## src/rtl/fd_skid_reg.sv

```systemverilog
// Fetch-to-decode boundary register with a two-entry skid buffer.
// F_ready depends only on the state register, so decode stall never reaches fetch PC_en combinationally.
module fd_skid_reg #(
  parameter int          CNT_W = 16,
  parameter logic [31:0] NOP   = 32'h00000000
) (
  input  logic             clk,
  input  logic             reset,
  input  logic             flush,
  input  logic             F_valid,
  input  logic [31:0]      F_Instr,
  input  logic [31:0]      F_PC,
  input  logic [31:0]      F_PCplus8,
  output logic             F_ready,
  input  logic             D_stall,
  output logic             D_valid,
  output logic [31:0]      D_Instr,
  output logic [31:0]      D_PC,
  output logic [31:0]      D_PCplus8,
  output logic [CNT_W-1:0] stall_cnt
);

  typedef struct packed {
    logic [31:0] instr;
    logic [31:0] pc;
    logic [31:0] pcp8;
  } entry_t;

  typedef enum logic [1:0] {EMPTY, ONE, FULL} state_t;

  state_t           r_state, w_state_nx;
  entry_t           r_main, r_skid, w_in;
  logic [CNT_W-1:0] r_cnt;
  logic             w_accept, w_consume;
  logic             w_ld_main_in, w_ld_main_skid, w_ld_skid;

  assign w_in      = '{instr: F_Instr, pc: F_PC, pcp8: F_PCplus8};
  assign F_ready   = (r_state != FULL);
  assign D_valid   = (r_state != EMPTY);
  assign w_accept  = F_valid & F_ready;
  assign w_consume = D_valid & ~D_stall;

  always_ff @(posedge clk or posedge reset) begin
    if (reset) r_state <= EMPTY;
    else       r_state <= w_state_nx;
  end

  always_comb begin
    w_state_nx     = r_state;
    w_ld_main_in   = 1'b0;
    w_ld_main_skid = 1'b0;
    w_ld_skid      = 1'b0;
    if (flush) begin
      w_state_nx = EMPTY;
    end else begin
      case (r_state)
        EMPTY: if (w_accept) begin
          w_ld_main_in = 1'b1;
          w_state_nx   = ONE;
        end
        ONE: begin
          if (w_consume && w_accept) begin
            w_ld_main_in = 1'b1;
          end else if (w_consume) begin
            w_state_nx = EMPTY;
          end else if (w_accept) begin
            w_ld_skid  = 1'b1;
            w_state_nx = FULL;
          end
        end
        FULL: if (w_consume) begin
          w_ld_main_skid = 1'b1;
          w_state_nx     = ONE;
        end
        default: w_state_nx = EMPTY;
      endcase
    end
  end

  // Flush only scrubs the instruction words; stale PCs are harmless once invalid.
  always_ff @(posedge clk or posedge reset) begin
    if (reset) begin
      r_main <= '0;
      r_skid <= '0;
    end else if (flush) begin
      r_main.instr <= NOP;
      r_skid.instr <= NOP;
    end else begin
      if (w_ld_main_in)        r_main <= w_in;
      else if (w_ld_main_skid) r_main <= r_skid;
      if (w_ld_skid)           r_skid <= w_in;
    end
  end

  always_ff @(posedge clk or posedge reset) begin
    if (reset)                             r_cnt <= '0;
    else if (D_valid && D_stall && !(&r_cnt)) r_cnt <= r_cnt + {{(CNT_W-1){1'b0}}, 1'b1};
  end

  assign D_Instr   = D_valid ? r_main.instr : NOP;
  assign D_PC      = r_main.pc;
  assign D_PCplus8 = r_main.pcp8;
  assign stall_cnt = r_cnt;

endmodule

```

## config.mk

```make
export PLATFORM = ihp-sg13g2
export DESIGN_NAME = fd_skid_reg
export DESIGN_NICKNAME = d
export VERILOG_FILES = /design/src/rtl/fd_skid_reg.sv
export SDC_FILE = /design/constraint.sdc
export NUM_CORES = 1
export LEC_CHECK = 0
export BUFFER_PORTS_ARGS = -buffer_cell sg13g2_buf_4
export CORE_MARGIN = 20
export CORE_UTILIZATION = 45
export CTS_BUF_LIST = sg13g2_buf_2 sg13g2_buf_4 sg13g2_buf_8
export DETAILED_ROUTE_END_ITERATION = 10
export PLACE_DENSITY = 0.69
export SYNTH_ARGS = -nofsm -noshare
export SYNTH_HDL_FRONTEND = slang
export SYNTH_SLANG_ARGS = --single-unit
```

## constraint.sdc

```tcl
create_clock -name clk -period 8.57 [get_ports clk]
set_input_delay 0.857 -clock clk [delete_from_list [all_inputs] [get_ports clk]]
set_output_delay 0.857 -clock clk [all_outputs]
set_load 0.1 [all_outputs]
```

==> results of run 1 <==
## cell usage after synthesis (2+ instances only)
library cell,n
dfrbpq_1,210
o21ai_1,111
inv_1,106
buf_1,87
nand2_1,71
mux2_1,68
a22oi_1,65
nor2_1,63
a221oi_1,32
a21oi_1,30
nor3_1,27
buf_4,21
buf_2,19
nor2b_1,11
buf_8,8
xnor2_1,7
and2_1,5
nand3_1,4
nand4_1,4
nand2b_1,3
nor3_2,3
nor2_2,2
or4_1,2
## area by class of cell
| type | instances | share of cell area (%) |
|---|---|---|
| Sequential cell | 210 | 48.8 |
| Inverter | 106 | 2.74 |
| Multi-Input combinational cell | 514 | 25.8 |
| Clock inverter | 1 | 0.0861 |
| Timing Repair Buffer | 332 | 18.8 |
| Clock buffer | 33 | 3.70 |
## flip-flops by register name, indices dropped and copies added, names as in the netlist
name       flops
D_PCplus8     32
D_PC          32
r_skid        96
r_main        32
r_state        2
stall_cnt     16
## logic make-up (layout without fill, tap and decap cells)
group / count (synthesis) / after routing / share of synthesized area (%)
buf+inv: 241 / 472 / 10.7
compound gates: 239 / 239 / 14.0
flops: 210 / 210 / 58.5
simple gates: 199 / 199 / 9.23
mux: 68 / 68 / 7.01
xor+xnor: 8 / 8 / 0.660
## where the power goes
group	internal (mW)	total, mW	switching [mW]
clock network	0.286	0.528	0.242
registers	1.54	1.59	0.0594
logic	0.171	0.530	0.359
total	1.99	2.65	0.660
## worst max path at each step
stage,start,end,slack [ps],cells after the start
2_1_floorplan,reset,D_PC[0]$_DFFE_PP0P_,3950,1
6_report,r_state[0]$_DFFE_PP0P_,D_Instr[8],6250,5
3_5_place_dp,F_valid,D_PCplus8[2]$_DFFE_PP0P_,5970,8
3_3_place_gp,F_valid,D_PCplus8[9]$_DFFE_PP0P_,6110,8
5_1_grt,r_state[0]$_DFFE_PP0P_,D_Instr[24],6060,5
4_1_cts,r_state[0]$_DFFE_PP0P_,D_Instr[11],6180,5
## worst reg2reg max path, delay by kind of cell, from the launching register on
family | cells | stage delay [ps]
DFF | 1 | 230
AOI/OAI and AO/OA | 1 | 100
and+or+nand+nor | 3 | 920
buffers and inverters | 3 | 690
## layer usage
layer | vias up | GRT usage [%]
Metal5 | - | 0
Metal4 | 0 | 0
Metal3 | 89 | 14.1
Metal2 | 3415 | 20.1
Metal1 | 3837 | -
==> results.cfg, run 1 <==
[layout]
drive_above_1_share_pct = 21.3
mostFrequentLayoutCells = buf_4, dfrbpq_1, buf_1
area_growth_pct = 19.7
final_area_um2 = 21100
multiInputGateArea_um2 = 5440
fin_nets = 1297
utilization_pct = 55.4
final_cells = 1196
diodes = 0
seq_area_um2 = 10300
fill_cells = 2043
final_common_cell = buf_4

[setup_path]
cp-end-kind = output port
crit_arrival_ps = 1470
cp_max_fo = 8
cp-start-kind = register
slowest_delay_ps = 290
critPathKind = reg -> out
r2r_slack_ps = 6510
critPathTopFamily = buffers and inverters
crit_path_top_delay_cell = buf_1
worstReg2RegStart = r_state[1]$_DFFE_PP0P_
crit_chain = nor2_1, buf_1, buf_1, nor2_1, buf_4
r2r_cells = 7
r2r_end = D_PCplus8[2]$_DFFE_PP0P_
cp.buffers_inverters = 3
cp_data_required_time_ps = 7710

[power]
ir_drop_v = 0.00227
p_leak_nw = 1200
p_total_mw = 2.65
powerDensity_nw_per_um2 = 126

[detailed_routing]
wl_metal2_um = 19200
num_vias = 7341
drtPass1Iterations = 4
drt-vias-per-instance = 6.14
wire_per_inst_um = 30.7
drcViolationCount = 0
drtIter0Drc = 338
drt-total-wl_um = 36800
dr_wl_metal3_um = 17300
highest_layer = Metal4
antenna_left = 0
wl_metal4_um = 325

[clock_tree]
clk_pin_slew_ps = 30
cts-root-buf = buf_8
cts_tree = built
htree_levels = 2
cts-resized-gates = 0
ctsHoldBuffers = 0
clock-sinks = 210
cts_setup_buffers = 0
clock_latency_ps = 270
numCtsBuffers = 32
cts_buffer_depth = 3

[floorplan]
dieArea_um2 = 56500
die_x_um = 238
core_area_um2 = 38000
tap_cells = 0
die_y_um = 238
fp-row-count = 51
ioPinCount = 215
start_util_pct = 46.3

[placement]
place.gp.congestion = 0.569
port_buffers = 214
post_dp_cell_area_um2 = 20300
place_ws_ps = 5970
dp_hpwl_um = 29400
dp_cells = 1162

[yosys]
netlist_top_cells_area = dfrbpq_1, mux2_1, o21ai_1, a22oi_1, buf_1
syn_inst = 965
ys_ff_latch = 210
ys_warn_count = 1
synth_top_flop_cell = dfrbpq_1
yosysTopAreaCell = dfrbpq_1
synth_top_area_share_pct = 58.5
syn_nets = 1066
syn_area_um2 = 17600
syn_area_per_cell_um2 = 18.2
synth_cell_types = 29
yosysSeqAreaShare_pct = 58.5

[timing]
fin_crit_sh_pct = 27.1
setup_ws_ps = 6250
holdWs_ps = 294
period_minus_slack_ps = 2320
rsz0062_at_grt = false
drv_fanout = 0
worstMarginPinSlew_ps = 449
fin_skew_ps = 8.44
report.final.hold_viol_count = 0
tns_ps = 0
slew_headroom_pct = 82.1
max_freq_ghz = 0.430
finalSetupViolations = 0
finalMaxSlewViolations = 0

[run]
maxCapViolCount = 0

[outcome]
outcome = complete, no violations

[worst_hold_path]
hold_depth = 2
min_from = r_skid[64]$_DFFE_PP0P_
hold_end = r_skid[64]$_DFFE_PP0P_
hp-class = reg -> reg

[global_routing]
grt_max_degree = 9
overflow = 0
antenna_found_initial = 0
groute.usage.overall_pct = 8.41
grt_pass1_vias = 7716
grt_pass1_wl_um = 56300
(Power assumes the default switching activity.)
==> run 2, diff against run 1 <==
==> constraint.sdc (replaced) <==
create_clock -name clk -period 2.35 [get_ports clk]
set_input_delay 0.235 -clock clk [delete_from_list [all_inputs] [get_ports clk]]
set_output_delay 0.235 -clock clk [all_outputs]
set_load 0.1 [all_outputs]
==> run 2 against run 1 <==
Against the previous run:
- die area did not move
- flip-flop and latch count did not move
- design area rose by 0.52%
- hold slack worse by 170 ps
- sequential share of layout area down 0.25 points
- first-iteration DRC count increased by 0.59%
==> results.cfg, run 2 (synthesis results as in run 1) <==
[detailed_routing]
drcViolationCount = 0
drt-vias-per-instance = 6.01
drtPass1Iterations = 4
drtIter0Drc = 340
drt-total-wl_um = 35900
wire_per_inst_um = 29.7
num_vias = 7258
antenna_left = 0

[layout]
mostFrequentLayoutCells = buf_4, dfrbpq_1, buf_1
largest_reg_flops = 96
multiInputGateArea_um2 = 5440
final_common_cell = buf_4
diodes = 0
area_growth_pct = 20.3
fin_nets = 1308
drive_above_1_share_pct = 21.8
final_cells = 1207
final_area_um2 = 21200
seq_area_um2 = 10300
fill_cells = 2015
largest-register = r_skid

[setup_path]
cp-end-kind = output port
crit_path_top_delay_cell = nor2_1
critPathKind = reg -> out
critPathTopFamily = buffers and inverters
slowest_delay_ps = 240
cp_data_required_time_ps = 2120
cp-start-kind = register
cp.buffers_inverters = 4
crit_arrival_ps = 1520
crit_chain = nor2_1, buf_2, buf_1, buf_1, nor2_1, buf_4
cp_max_fo = 8

[global_routing]
grt_pass1_wl_um = 55500
grt-busiest-layer = Metal2
gr-usage-metal2_pct = 19.8
grt_pass1_vias = 7854
antenna_found_initial = 0
grt_max_degree = 9
gr-usage-metal3_pct = 13.9
grt_use_metal4_pct = 0
groute.usage.overall_pct = 8.27
overflow = 0

[timing]
tns_ps = 0
finalSetupViolations = 0
holdWs_ps = 125
fin_skew_ps = 6.62
fin_crit_sh_pct = 74.8
finalMaxSlewViolations = 0
max_freq_ghz = 0.569
report.final.hold_viol_count = 0
rsz0062_at_grt = false
drv_fanout = 0
worstMarginPinSlew_ps = 442
period_minus_slack_ps = 1760
slew_headroom_pct = 82.4

[power]
p_leak_nw = 1200
ir_drop_v = 0.00605
p_total_mw = 9.66
powerDensity_nw_per_um2 = 456

[run]
maxCapViolCount = 0

[clock_tree]
cts_setup_buffers = 0
ctsHoldBuffers = 0
clock_latency_ps = 270
cts_tree = built
cts-root-buf = buf_8
cts_buffer_depth = 3
clock-sinks = 210
clk_pin_slew_ps = 30
htree_levels = 2
cts-resized-gates = 0
numCtsBuffers = 32

[outcome]
outcome = complete, no violations

[floorplan]
die_x_um = 238
die_y_um = 238
tap_cells = 0
fp-row-count = 51
core_area_um2 = 38000
start_util_pct = 46.3
ioPinCount = 215
dieArea_um2 = 56500

[placement]
port_buffers = 214
dp_cells = 1173
dp_hpwl_um = 29000
place.gp.congestion = 0.570
post_dp_cell_area_um2 = 20400

[worst_hold_path]
hp-class = in -> reg
## run 2: changes by cell type in the layout (fill, tap and decap cells not counted), sizes merged
cell,change
buf,+11
## run 2: final cells by class
type / instances / area share (%)
multi-input cells: 514 / 25.7
clock inverters: 1 / 0.0857
flip-flops and latches: 210 / 48.6
clock buffers: 33 / 3.68
repair buffers: 343 / 19.2
inverters: 106 / 2.73
## run 2: path summary, 6_finish.rpt
check | start | endpoint | slack (ps) | depth (start not counted)
max in group asynchronous | reset | r_skid[51]$_DFFE_PP0P_ | 1340 | 5
min in group asynchronous | reset | D_PC[16]$_DFFE_PP0P_ | 260 | 2
min reg2reg | r_skid[85]$_DFFE_PP0P_ | r_skid[85]$_DFFE_PP0P_ | 290 | 2
min | F_Instr[11] | r_skid[75]$_DFFE_PP0P_ | 130 | 3
max reg2reg | r_state[1]$_DFFE_PP0P_ | D_PCplus8[10]$_DFFE_PP0P_ | 630 | 8
max | r_state[0]$_DFFE_PP0P_ | D_Instr[17] | 590 | 6
## run 2: worst min-delay path, stage by stage
cell and delay [ps]:
buf_4 60, nand2_1 30, o21ai_1 30
## run 2: layer usage
layer / vias up / wire (um)
Metal2: 3307 / 19000
Metal3: 78 / 16500
Metal5: - / 0
Metal1: 3873 / -
Metal4: 0 / 333
## run 2: report_power, final
group,internal (mW),switching [mW]
logic,0.629,1.31
clock network,1.04,0.869
registers,5.60,0.215
total,7.27,2.39
## run 2: through the flow
stage	setup slack, ps	util (%)
floorplan	102	-
global placement	713	53.6
detailed placement	619	53.6
CTS	543	55.7
global route	420	55.7
finish	591	55.7
==> run 3, diff against run 2 <==
==> constraint.sdc (replaced) <==
create_clock -name clk -period 1.7 [get_ports clk]
set_input_delay 0.17 -clock clk [delete_from_list [all_inputs] [get_ports clk]]
set_output_delay 0.17 -clock clk [all_outputs]
set_load 0.1 [all_outputs]
==> run 3 against run 2 <==
Against the previous run:
- hold slack got worse by 66 ps
- flip-flop and latch count unchanged
- via count increased by 0.72%
- non-clock buffer count increased by 10
- sequential power increased by 38%
- critical path type unchanged
- highest routed layer unchanged
==> results.cfg, run 3 (synthesis results as in run 1) <==
[outcome]
outcome = complete, no violations

[setup_path]
cp-end-kind = output port
crit_start = r_state[1]$_DFFE_PP0P_
crit_arrival_ps = 1290
worstReg2RegStart = r_state[1]$_DFFE_PP0P_
cp_max_fo = 8
critPathKind = reg -> out
cp-start-kind = register
cp_data_required_time_ps = 1530
r2r_cells = 6
r2r_end = r_main[82]$_DFFE_PP0P_
r2r_slack_ps = 280
endpoint = F_ready

[layout]
mostFrequentLayoutCells = buf_4, dfrbpq_1, o21ai_1, buf_1, inv_1
seq_area_um2 = 10300
largest-register = r_skid
drive_above_1_share_pct = 23.3
diodes = 0
largest_reg_flops = 96
final_cells = 1218
multiInputGateArea_um2 = 5440
area_growth_pct = 21.8
final_common_cell = buf_4
fin_nets = 1318
fill_cells = 1998

[global_routing]
grt_pass1_vias = 7848
grt_max_degree = 9
grt_pass1_wl_um = 54900
overflow = 0
groute.usage.overall_pct = 8.17
antenna_found_initial = 0

[detailed_routing]
drcViolationCount = 0
num_vias = 7310
drt-vias-per-instance = 6.00
drtPass1Iterations = 4
antenna_left = 0
wire_per_inst_um = 29.2
drtIter0Drc = 332
drt-total-wl_um = 35500

[placement]
place_ws_ps = 280
port_buffers = 214
dp_hpwl_um = 28600
dp_cells = 1183
place.gp.congestion = 0.568

[clock_tree]
cts-resized-gates = 0
cts-root-buf = buf_8
clock-sinks = 210
clk_pin_slew_ps = 30
cts_buffer_depth = 3
clock_latency_ps = 270
numCtsBuffers = 32
cts_setup_buffers = 0
cts_tree = built
htree_levels = 2
ctsHoldBuffers = 0

[power]
ir_drop_v = 0.00999
powerDensity_nw_per_um2 = 624
p_leak_nw = 1190

[timing]
rsz0062_at_grt = false
finalSetupViolations = 0
drv_fanout = 0
slew_headroom_pct = 82.7
worstMarginPinSlew_ps = 434
finalMaxSlewViolations = 0
tns_ps = 0
holdWs_ps = 59.3
fin_crit_sh_pct = 86.0
max_freq_ghz = 0.684
period_minus_slack_ps = 1460
report.final.hold_viol_count = 0
setup_ws_ps = 238
fin_skew_ps = 8.19

[run]
maxCapViolCount = 0

[floorplan]
die_x_um = 238
start_util_pct = 46.3
tap_cells = 0
die_y_um = 238
fp-row-count = 51
dieArea_um2 = 56500
ioPinCount = 215
core_area_um2 = 38000

[worst_hold_path]
hp-class = in -> reg
hold_depth = 3
## run 3: cell count changes in the layout (fill, tap and decap cells not counted)
cell,delta
buf_4,+2
inv_8,-1
buf_2,+9
inv_2,-1
buf_1,-11
buf_8,+10
inv_4,+2
inv_1,+1
## run 3: layout make-up
cell class / count / share of cell area, %
clock buffer: 33 / 3.63
clock inverter: 2 / 0.0762
inverter: 106 / 2.72
multi-input combinational: 514 / 25.4
sequential: 210 / 48.0
timing repair buffer: 353 / 20.2
## run 3: layer usage
layer | track usage [%] | share of wire [%] | up-vias | wire (um)
Metal1 | - | - | 3887 | -
Metal2 | 19.5 | 52 | 3325 | 18600
Metal3 | 13.8 | 47 | 98 | 16500
Metal4 | 0 | 1.2 | 0 | 439
Metal5 | 0 | 0 | - | 0
## run 3: critical path, cell delays in order, from the launching register on
cell and delay [ps]:
dfrbpq_1 230, nor2b_1 220, buf_1 160, buf_1 180, inv_1 80, buf_4 150
## run 3: power by group
part / switching (mW) / total [mW] / internal [mW]
Combinational: 1.82 / 2.72 / 0.901
Clock: 1.18 / 2.62 / 1.44
Sequential: 0.300 / 8.04 / 7.74
Total: 3.30 / 13.4 / 10.1
## run 3: worst min path at each step
stage | startpoint | to | slack (ps)
after global placement | r_skid[84]$_DFFE_PP0P_ | r_skid[84]$_DFFE_PP0P_ | 280
final | F_Instr[19] | r_skid[83]$_DFFE_PP0P_ | 60
after CTS | F_Instr[16] | r_skid[80]$_DFFE_PP0P_ | 40
after global routing | F_Instr[13] | r_skid[77]$_DFFE_PP0P_ | 30
after floorplan | F_Instr[0] | r_skid[64]$_DFFE_PP0P_ | 270
after detailed placement | r_skid[66]$_DFFE_PP0P_ | r_skid[66]$_DFFE_PP0P_ | 290
## run 3: through the flow
stage	util, %	cell area (um2)	total power, mW
after floorplan	-	17600	10.0
after global placement	54.3	20600	10.8
after detailed placement	54.3	20600	10.8
after CTS	56.4	21400	13.4
after global routing	56.4	21400	13.8
final	56.4	21400	13.4
